==> config.mk <==
export PLATFORM = asap7
export DESIGN_NAME = valid_flush_ctrl
export DESIGN_NICKNAME = d
export VERILOG_FILES = /design/src/rtl/valid_flush_ctrl.sv
export SDC_FILE = /design/constraint.sdc
export NUM_CORES = 1
export LEC_CHECK = 0
export BUFFER_PORTS_ARGS = -buffer_cell BUFx2_ASAP7_75t_R
export CAP_MARGIN = 20
export CORE_ASPECT_RATIO = 0.75
export CORE_MARGIN = 3
export CORE_UTILIZATION = 40
export CORNER = WC
export DETAILED_ROUTE_END_ITERATION = 12
export PLACE_DENSITY = 0.68
export SLEW_MARGIN = 40
export SYNTH_ARGS = -nofsm -noshare
export SYNTH_HDL_FRONTEND = slang
export SYNTH_SLANG_ARGS = --single-unit
export TNS_END_PERCENT = 50
==> constraint.sdc <==
# times in ps, capacitances in fF
create_clock -name clk -period 535 [get_ports clk]
set_input_delay 26.75 -clock clk [delete_from_list [all_inputs] [get_ports clk]]
set_output_delay 26.75 -clock clk [all_outputs]
set_load 2 [all_outputs]
==> src/rtl/valid_flush_ctrl.sv <==
// Sweeps the cache valid memory and clears valid bits for one line (invalidate)
// or every line (flush); busy stalls the controller while a sweep runs.
module valid_flush_ctrl #(
   parameter int INDEX_LEN   = 8,
   parameter int NUM_CACHE_L = 256
) (
   input  logic                 clk,
   input  logic                 reset,
   input  logic                 flush_req,
   input  logic                 inv_req,
   input  logic [INDEX_LEN-1:0] inv_index,
   output logic                 vm_rd,
   output logic [INDEX_LEN-1:0] vm_index,
   input  logic                 vm_valid,
   output logic                 vm_clr,
   output logic [INDEX_LEN-1:0] vm_clr_index,
   output logic                 busy,
   output logic                 done,
   output logic [INDEX_LEN:0]   inv_count
);

   typedef enum logic [2:0] {
      S_IDLE,
      S_READ,
      S_CHECK,
      S_CLEAR,
      S_DONE
   } state_t;

   typedef enum logic {
      M_SINGLE,
      M_FLUSH
   } mode_t;

   localparam logic [INDEX_LEN-1:0] LAST_IDX = INDEX_LEN'(NUM_CACHE_L - 1);

   state_t               r_state;
   mode_t                r_mode;
   logic [INDEX_LEN-1:0] r_idx;
   logic                 r_vm_rd;
   logic [INDEX_LEN-1:0] r_vm_index;
   logic                 r_vm_clr;
   logic [INDEX_LEN-1:0] r_vm_clr_index;
   logic                 r_busy;
   logic                 r_done;
   logic [INDEX_LEN:0]   r_inv_count;

   logic                 w_last;
   logic [INDEX_LEN-1:0] w_idx_nxt;

   assign w_last    = (r_mode == M_SINGLE) || (r_idx == LAST_IDX);
   assign w_idx_nxt = r_idx + INDEX_LEN'(1);

   // Outputs are registered on entry to the state that owns them, so each
   // strobe is visible during that state's cycle.
   always_ff @(posedge clk) begin
      if (reset) begin
         r_state        <= S_IDLE;
         r_mode         <= M_SINGLE;
         r_idx          <= '0;
         r_vm_rd        <= 1'b0;
         r_vm_index     <= '0;
         r_vm_clr       <= 1'b0;
         r_vm_clr_index <= '0;
         r_busy         <= 1'b0;
         r_done         <= 1'b0;
         r_inv_count    <= '0;
      end else begin
         r_vm_rd  <= 1'b0;
         r_vm_clr <= 1'b0;
         r_done   <= 1'b0;
         case (r_state)
            S_IDLE: begin
               if (flush_req || inv_req) begin
                  r_mode      <= flush_req ? M_FLUSH : M_SINGLE;
                  r_idx       <= flush_req ? '0 : inv_index;
                  r_vm_index  <= flush_req ? '0 : inv_index;
                  r_vm_rd     <= 1'b1;
                  r_inv_count <= '0;
                  r_busy      <= 1'b1;
                  r_state     <= S_READ;
               end
            end
            S_READ: begin
               r_state <= S_CHECK;
            end
            S_CHECK: begin
               if (vm_valid) begin
                  r_vm_clr       <= 1'b1;
                  r_vm_clr_index <= r_idx;
                  r_inv_count    <= r_inv_count + (INDEX_LEN+1)'(1);
                  r_state        <= S_CLEAR;
               end else if (w_last) begin
                  r_done  <= 1'b1;
                  r_state <= S_DONE;
               end else begin
                  r_idx      <= w_idx_nxt;
                  r_vm_index <= w_idx_nxt;
                  r_vm_rd    <= 1'b1;
                  r_state    <= S_READ;
               end
            end
            S_CLEAR: begin
               if (w_last) begin
                  r_done  <= 1'b1;
                  r_state <= S_DONE;
               end else begin
                  r_idx      <= w_idx_nxt;
                  r_vm_index <= w_idx_nxt;
                  r_vm_rd    <= 1'b1;
                  r_state    <= S_READ;
               end
            end
            S_DONE: begin
               r_busy  <= 1'b0;
               r_state <= S_IDLE;
            end
            default: begin
               r_busy  <= 1'b0;
               r_state <= S_IDLE;
            end
         endcase
      end
   end

   assign vm_rd        = r_vm_rd;
   assign vm_index     = r_vm_index;
   assign vm_clr       = r_vm_clr;
   assign vm_clr_index = r_vm_clr_index;
   assign busy         = r_busy;
   assign done         = r_done;
   assign inv_count    = r_inv_count;

endmodule

==> results of run 1 <==
cells in the final DEF (no fill, tap or decap):
cell	n
AO21x2	1
DFFHQNx1	33
OA21x2	4
AO21x1	7
OA211x2	15
NOR2x1	3
INVx1	34
XNOR2x2	5
NAND2x1	18
XNOR2x1	1
OR2x2	5
AOI211x1	1
BUFx10	2
OR5x1	2
OAI21x1	6
AND3x4	1
OR4x1	3
AO211x2	1
AND2x2	9
AO221x1	3
AND3x1	12
AOI21x1	3
AOI221x1	1
AO32x1	1
AND4x1	3
BUFx2	52
OR3x1	8
BUFx3	4
cell families (layout without fill, tap and decap cells):
family | after synthesis | in the layout | share of synthesized area
DFF | 33 | 33 | 0.3837
buffers and inverters | 56 | 92 | 0.1407
xor gates and xnor gates | 6 | 6 | 0.03895
AOI/OAI and AO/OA | 43 | 43 | 0.2029
and+or+nand+nor | 64 | 64 | 0.2337
worst max-delay path: cells and delay by family (launching register included):
| kind | cells | cell delay, ps |
|---|---|---|
| AND/OR/NAND/NOR | 1 | 89 |
| AO/OA/AOI/OAI | 4 | 218 |
| flip-flops | 1 | 121 |
metrics by stage:
stage	setup WS [ps]	power [mW]	area (sq um)	hold WS, ps
floorplan	120.8	0.1057	25.08	18.07
finish	82.77	0.1478	28.99	10.42
detailed placement	90.09	0.1098	27.60	63.01
global placement	96.51	0.1095	27.43	62.07
global route	69.13	0.1527	28.99	9.211
CTS	84.60	0.1486	28.81	8.760
sequential cells by signal, summed over array words and instances, names as in the netlist:
name	cells
done	1
vm_index	8
r_state	3
vm_clr	1
vm_rd	1
busy	1
r_mode	1
inv_count	9
vm_clr_index	8
worst min path at each step:
stage                  from           to  slack [ps]  cells after the start
6_report       inv_index[6]  vm_index[6]          10                      4
3_5_place_dp          reset       r_mode          63                      2
3_3_place_gp          reset       r_mode          62                      2
5_1_grt        inv_index[6]  vm_index[6]           9                      4
4_1_cts        inv_index[6]  vm_index[6]           9                      4
2_1_floorplan         reset       r_mode          18                      1
area by class of cell:
| cell class | instances | area [sq um] | area share |
|---|---|---|---|
| Clock buffer | 8 | 0.8456 | 0.02918 |
| Timing Repair Buffer | 50 | 3.703 | 0.1278 |
| Inverter | 34 | 1.487 | 0.05131 |
| Multi-Input combinational cell | 113 | 11.93 | 0.4115 |
| Tap cell | 48 | 1.400 | 0.04829 |
| Sequential cell | 33 | 9.623 | 0.3320 |
layer usage:
| layer | track usage | part of all wire | vias to the layer above |
|---|---|---|---|
| M7 | 0 | 0 | - |
| M6 | 0 | 0 | 0 |
| M5 | 0.01533 | 0.062 | 0 |
| M4 | 0.02157 | 0.14 | 22 |
| M3 | 0.04913 | 0.36 | 104 |
| M2 | 0.07548 | 0.43 | 879 |
| M1 | - | - | 726 |
power groups by stage:
| stage | registers (mW) | logic (mW) | clock network [mW] |
|---|---|---|---|
| after floorplan | 0.0718 | 0.0339 | 0 |
| after global placement | 0.0730 | 0.0365 | 0 |
| after detailed placement | 0.0732 | 0.0367 | 0 |
| after CTS | 0.0707 | 0.0373 | 0.0406 |
| after global routing | 0.0711 | 0.0394 | 0.0422 |
| final | 0.0707 | 0.0370 | 0.0401 |
timing repair:
action                    in CTS  in global routing
gates resized for setup        0                  0
hold buffers                   5                  0
hold endpoints to repair       5                  0
==> run_results.csv, run 1 <==
group,metric,value,unit
sta,slew_headroom,0.5650,
critical_path,crit_type,"reg -> reg",
yosys,synth_warnings,1,
sta,min_period,452.2,ps
critical_path,cp-startpoint,"vm_index[2]",
sta,fin_skew,7.431,ps
floorplan,ios,42,
clock_network,htreeDepth,2,
yosys,synth-main-ff-cell,"DFFHQNx1",
power_and_ir_drop,swShare,0.2901,
finish,drive_gt1_frac,0.4160,
finish,stdcell_count,286,
placement,place_hpwl,435.7,microns
power_and_ir_drop,power.density,5099,nW/um^2
clock_network,cts-root-buf,"BUFx2",
placement,dp_cells,271,
clock_network,cts_setup_buffers,0,
floorplan,die_y,12.86,microns
yosys,synthesis.area,25.08,sq um
critical_path,cp_slowest_cell,"DFFHQNx1",
critical_path,crit_fanout,11,
power_and_ir_drop,p_leak,362.3,nW
sta,fin_tns_setup,0,ps
detailed_routing,wl_per_cell,1.853,microns
detailed_routing,drc_errors,0,
hold_path,hold_class,"in -> reg",
detailed_routing,ant_nets,0,
power_and_ir_drop,seqPwrFrac,0.478,
yosys,async_flop_share,0,
sta,timing.fmax,2211,MHz
detailed_routing,wl_m3,189,microns
finish,nNetsFinal,250,
sta,maxSlewViolCount,0,
detailed_routing,m4_length,76,microns
critical_path,cp-start-kind,"flip-flop",
clock_network,numCtsBuffers,5,
clock_network,clkLatencyLatePin,77,ps
power_and_ir_drop,ir_drop,1370,uV
floorplan,coreArea,58.79,sq um
sta,worst_pin_slew,139.2,ps
yosys,synth_area_leaders,"DFFHQNx1 38%, OA211x2 7.0%, NAND2x1 6.3%",
critical_path,crit_arrival,508,ps
finish,fillerInstances,339,
detailed_routing,firstDrtPassIters,4,
run,maxCapViolCount,0,
clock_network,clock_path_buffers,2,
yosys,synth_cells,202,
critical_path,critical-path-max-stage-delay,121,ps
sta,timing.final.crit_share,0.8453,
yosys,synth_top_area_frac,0.3837,
finish,diodes,0,
power_and_ir_drop,p_switching,42.87,uW
yosys,synth_nets,215,
power_and_ir_drop,p_int,104.6,uW
critical_path,path_cells,"OR4x1 -> OA21x2 -> AOI21x1 -> AO221x1 -> OA211x2",
yosys,synth_common_cells,"34 x INVx1, 33 x DFFHQNx1, 18 x NAND2x1",
yosys,synth_seq_area_share,0.3837,
floorplan,dieWidth,15.14,microns
global_routing,grt_pass1_vias,1570,
yosys,synthDistinctLibCells,29,
global_routing,grt_max_degree,22,
clock_network,cts.sinks,33,
yosys,synth_area_leader_cell,"DFFHQNx1",
detailed_routing,dr.first_iter.drc_count,46,
sta,hold_viol,0,
placement,place.gp.congestion,0.5132,
critical_path,cp.required,590,ps
critical_path,worstSetupEndpointType,"flip-flop",
placement,io_buffer_count,41,
yosys,ys_ff_latch,33,
global_routing,grt-ovfl-total,0,
floorplan,initial_core_util,0.4266,
floorplan,core.rowCount,24,
detailed_routing,avgViaCountPerCell,6.052,
critical_path,worstReg2RegStart,"vm_index[2]",
power_and_ir_drop,clkPwrFrac,0.271,
global_routing,track_usage,0.03261,
global_routing,grt_pass1_wl,796,microns
critical_path,r2r_end,"vm_index[4]",
detailed_routing,vias,1731,
sta,rsz0062_at_grt,"no",
critical_path,rr_worst_depth,5,
clock_network,cts_tree,"built",
critical_path,reg2reg_slack,83,ps
finish,post-route-util,0.4931,
yosys,yosys.cell_count.top_type,"INVx1",
power_and_ir_drop,comb_power_share,0.250,
critical_path,cp-endpoint,"vm_index[4]",
detailed_routing,wl_m2,230,microns
finish,syn2layout_area_growth,15.58,%
yosys,syn_area_per_cell,0.1241,sq um
clock_network,clk_pin_slew,49,ps
floorplan,die-area,194.7,sq um
run_status,status,"finished clean",
detailed_routing,routed_wl,530,microns
sta,setup_violations,0,
Note: power is estimated with default switching activity, not from simulation.
==> run 2: changes to the inputs <==
Settings changed: ABC_AREA set to 1, PLACE_DENSITY 0.68 to 0.7.
Clock period 535 ps to 380 ps, I/O delays scaled along.
==> run_results.csv, run 2 <==
group,metric,value,unit
run_status,status,"finished clean",
global_routing,track_usage,0.03683,
detailed_routing,vias,2002,
yosys,synth_warnings,1,
placement,io_buffer_count,41,
clock_network,cts.sinks,33,
critical_path,critical-path-max-stage-delay,96,ps
detailed_routing,firstDrtPassIters,2,
critical_path,crit_type,"reg -> reg",
yosys,ys_ff_latch,33,
critical_path,path_common_cell,"BUFx2",
floorplan,dieWidth,15.36,microns
yosys,synth_area_leaders,"DFFHQNx1 37%, NOR2x1 11%, OA21x2 8.1%",
yosys,synth_seq_area_share,0.3659,
power_and_ir_drop,clkPwrFrac,0.245,
finish,syn2layout_area_growth,29.49,%
critical_path,cp.required,435,ps
detailed_routing,wl_per_cell,1.694,microns
placement,place_area,31.94,sq um
sta,min_period,367.5,ps
yosys,synth_comb_area_leader,"simple AND/OR/NAND/NOR gates",
power_and_ir_drop,p_switching,75.78,uW
global_routing,grt_pass1_wl,927,microns
placement,place.gp.congestion,0.5215,
critical_path,cp_slowest_cell,"DFFHQNx1",
clock_network,clkLatencyLatePin,78,ps
clock_network,cts_tree,"built",
yosys,synth_top_area_frac,0.3659,
yosys,synth_xor_area_frac,0.01220,
yosys,syn_area_per_cell,0.1190,sq um
sta,slew_headroom,0.7435,
sta,setup_violations,0,
finish,post-route-util,0.5433,
clock_network,clock_path_buffers,2,
finish,layout_common_cells,"76 x BUFx2, 37 x INVx1, 33 x DFFHQNx1",
power_and_ir_drop,p_leak,435.1,nW
clock_network,htreeDepth,2,
finish,final_common_cell,"BUFx2",
floorplan,ios,42,
finish,largest_reg_flops,9,
power_and_ir_drop,power.density,6887,nW/um^2
yosys,synthDistinctLibCells,23,
yosys,synth_common_cells,"38 x INVx1, 33 x DFFHQNx1, 32 x NOR2x1",
global_routing,grt_max_degree,19,
yosys,synth_nets,234,
sta,timing.final.crit_share,0.9670,
run,maxCapViolCount,0,
yosys,async_flop_share,0,
clock_network,cts-root-buf,"BUFx2",
sta,fin_tns_setup,0,ps
critical_path,crit_fanout,5,
power_and_ir_drop,comb_power_share,0.342,
critical_path,crit_arrival,422,ps
floorplan,initial_core_util,0.4195,
detailed_routing,dr.first_iter.drc_count,10,
yosys,yosys.cell_count.top_type,"INVx1",
detailed_routing,drc_errors,0,
sta,timing.fmax,2721,MHz
yosys,synth_area_leader_cell,"DFFHQNx1",
detailed_routing,routed_wl,593,microns
sta,fin_skew,7.642,ps
sta,fin_hold_ws,3.959,ps
critical_path,reg2reg_slack,13,ps
critical_path,worstSetupEndpointType,"flip-flop",
critical_path,cp-start-kind,"flip-flop",
finish,diodes,0,
finish,nNetsFinal,312,
finish,drive_gt1_frac,0.4300,
power_and_ir_drop,swShare,0.3231,
power_and_ir_drop,p_int,158.3,uW
hold_path,hold_class,"in -> reg",
sta,maxSlewViolCount,0,
yosys,synth_compound_area_frac,0.2467,
global_routing,grt_pass1_vias,1921,
critical_path,path_cells,"BUFx2 -> NAND3x1 -> NOR2x2 -> NOR2x1 -> INVx1 -> BUFx2 -> AOI211x1",
floorplan,die_y,13.02,microns
floorplan,core.rowCount,25,
yosys,synth_cells,221,
clock_network,clk_pin_slew,47,ps
placement,place_hpwl,478.1,microns
power_and_ir_drop,power,234.6,uW
clock_network,numCtsBuffers,5,
yosys,synthSimpleGateAreaFrac,0.2860,
sta,worst_pin_slew,82.07,ps
yosys,synth_fa_ha_area_frac,0,
floorplan,coreArea,62.69,sq um
detailed_routing,ant_nets,0,
floorplan,die-area,200.1,sq um
sta,hold_viol,0,
yosys,synth-main-ff-cell,"DFFHQNx1",
detailed_routing,avgViaCountPerCell,5.720,
power_and_ir_drop,ir_drop,2132,uV
global_routing,grt-ovfl-total,0,
power_and_ir_drop,seqPwrFrac,0.414,
yosys,synthesis.area,26.30,sq um
finish,final_cell_area,34.06,sq um
==> run 2: layer usage <==
metal	wire length, microns	GRT usage
M5	43	0.01957
M4	71	0.02136
M2	242	0.07793
M6	0	0
M7	0	0
M3	235	0.06253
==> run 2: through the flow <==
stage	setup WS (ps)	std cells
global route	-3.092	350
global placement	2.203	327
finish	12.53	350
floorplan	-21.21	221
detailed placement	-5.160	327
CTS	1.665	347
==> run 2: final timing paths <==
path | end | start | depth (start not counted)
max | inv_count[3] | r_state[2] | 7
min | vm_index[4] | inv_index[4] | 5
max reg2reg | inv_count[3] | r_state[2] | 7
min reg2reg | inv_count[3] | inv_count[3] | 1
==> run 2: layout make-up <==
class | instances | area, sq um
clock buffers | 8 | 0.8456
fillers | 354 | 28.64
inverters | 42 | 1.997
multi-input cells | 141 | 14.39
flip-flops and latches | 33 | 9.623
well taps | 50 | 1.458
repair buffers | 76 | 5.745
==> run 2: worst max-delay path: cells and delay by family (launching register included) <==
kind | cells | cell delay (ps)
AND/OR/NAND/NOR | 3 | 97
flip-flops | 1 | 96
AO/OA/AOI/OAI | 1 | 21
buffers and inverters | 3 | 130
==> run 2: cell families after synthesis <==
kind of cell,Yosys count
buffers and inverters,47
xor gates and xnor gates,2
and+or+nand+nor,80
DFF,33
AOI/OAI and AO/OA,59
==> run 2: timing repair <==
action | in CTS | in global routing
hold buffers | 7 | 1
setup buffers | 5 | 2
resized for setup | 0 | 2
pin swaps | 0 | 1
endpoints found under the hold margin | 7 | 1
setup endpoints to repair | 9 | 19
==> run 2: power by group through the flow <==
stage / combinational [mW] / clock (mW) / sequential [mW]
after floorplan: 0.0540 / 0 / 0.101
final: 0.0802 / 0.0574 / 0.0970
after global routing: 0.0853 / 0.0609 / 0.0975
after detailed placement: 0.0750 / 0 / 0.101
after global placement: 0.0748 / 0 / 0.101
after CTS: 0.0781 / 0.0581 / 0.0971
==> run 3: changes to the inputs <==
Settings changed: ABC_AREA 1 to 0.
==> run_results.csv, run 3 (synthesis gave the netlist of run 1 again) <==
group,metric,value,unit
power_and_ir_drop,power,206.6,uW
placement,place_hpwl,472.4,microns
detailed_routing,wl_per_cell,1.799,microns
critical_path,cp-endpoint,"inv_count[8]",
sta,fin_ws,4.259,ps
sta,fin_hold_ws,6.701,ps
sta,worst_pin_slew,99.29,ps
finish,layout_common_cells,"83 x BUFx2, 33 x DFFHQNx1, 32 x INVx1",
critical_path,rr_worst_depth,5,
finish,diodes,0,
sta,timing.fmax,2661,MHz
detailed_routing,avgViaCountPerCell,6.060,
critical_path,crit_type,"reg -> reg",
global_routing,grt_pass1_vias,1718,
clock_network,clkLatencyLatePin,77,ps
placement,io_buffer_count,41,
clock_network,cts-root-buf,"BUFx2",
clock_network,cts_tree,"built",
floorplan,dieWidth,15.14,microns
critical_path,reg2reg_slack,4,ps
critical_path,r2r_end,"inv_count[8]",
floorplan,die_y,12.86,microns
global_routing,grt_max_degree,22,
finish,final_common_cell,"BUFx2",
clock_network,clock_path_buffers,2,
global_routing,grt_pass1_wl,883,microns
critical_path,cp-start-kind,"flip-flop",
detailed_routing,drc_errors,0,
hold_path,hold_class,"in -> reg",
global_routing,grt-ovfl-total,0,
critical_path,crit_arrival,432,ps
finish,nNetsFinal,282,
global_routing,track_usage,0.03594,
critical_path,worstReg2RegStart,"inv_count[0]",
placement,place_area,29.70,sq um
critical_path,cp-startpoint,"inv_count[0]",
floorplan,core.rowCount,24,
floorplan,coreArea,58.79,sq um
finish,final_cell_area,31.35,sq um
run_status,status,"finished clean",
critical_path,worstSetupEndpointType,"flip-flop",
floorplan,ios,42,
power_and_ir_drop,power.density,6591,nW/um^2
sta,min_period,375.7,ps
finish,stdcell_count,318,
clock_network,htreeDepth,2,
power_and_ir_drop,ir_drop,1716,uV
detailed_routing,ant_nets,0,
finish,post-route-util,0.5332,
clock_network,clk_pin_slew,49,ps
sta,setup_violations,0,
critical_path,crit_fanout,3,
detailed_routing,routed_wl,572,microns
sta,timing.final.crit_share,0.9888,
finish,drive_gt1_frac,0.4926,
floorplan,initial_core_util,0.4266,
sta,rsz0062_at_grt,"yes",
placement,place.gp.congestion,0.5178,
placement,dpl_worst_slack,-0.4169,ps
critical_path,cp.required,436,ps
sta,fin_skew,8.506,ps
detailed_routing,vias,1927,
run,maxCapViolCount,0,
detailed_routing,dr.first_iter.drc_count,27,
power_and_ir_drop,p_leak,406.7,nW
floorplan,die-area,194.7,sq um
sta,hold_viol,0,
clock_network,numCtsBuffers,5,
placement,dp_cells,297,
clock_network,cts.sinks,33,
sta,fin_tns_setup,0,ps
finish,largest_reg_flops,9,
sta,slew_headroom,0.6897,
detailed_routing,firstDrtPassIters,2,
finish,syn2layout_area_growth,25.00,%
sta,maxSlewViolCount,0,
[run 3: changes by cell type in the layout (fill, tap and decap cells not counted), moves of 7 or more]
cell     change
OA211x2     +15
OR3x1        +8
BUFx2        +7
OAI21x1     -12
OA21x2      -17
NOR2x1      -28
[run 3: layout make-up]
| type | instances | area, sq um |
|---|---|---|
| clock buffer | 7 | 0.5540 |
| clock inverter | 1 | 0.07290 |
| fill | 317 | 27.44 |
| inverter | 34 | 1.516 |
| multi-input combinational | 113 | 11.98 |
| sequential | 33 | 9.623 |
| tap | 48 | 1.400 |
| timing repair buffer | 82 | 6.197 |
[run 3: where the power goes]
part           switching [mW]  internal [mW]
clock network          0.0271         0.0171
logic                  0.0328         0.0340
registers             0.00395         0.0913
[run 3: how the worst min path moves through the flow]
stage             from      to  slack, ps  cells after the start
2_1_floorplan    reset  r_mode         10                      1
3_3_place_gp     reset  r_mode         51                      2
3_5_place_dp     reset  r_mode         53                      2
4_1_cts        inv_req  r_mode          5                      4
5_1_grt        inv_req  r_mode          4                      4
6_report       inv_req  r_mode          7                      4
[run 3: critical path, cell delays in order, from the launching register on]
cell and delay [ps]:
DFFHQNx1 93, OR3x1 58, OR3x1 49, OR5x1 81
XNOR2x2 48, AND2x2 27
[run 3: what timing repair did]
item	in CTS	in global routing
resized for setup	0	1
endpoints found under the hold margin	4	0
pin swaps	0	6
hold buffers	4	0
setup endpoints to repair	4	8
setup buffers	2	7
[run 3: routing by layer]
layer	global-route usage	vias up	wire length, microns
M1	-	790	-
M2	0.07993	986	230
M3	0.06088	122	234
M4	0.02681	29	88
M5	0.008703	0	18
M6	0	0	0
M7	0	-	0
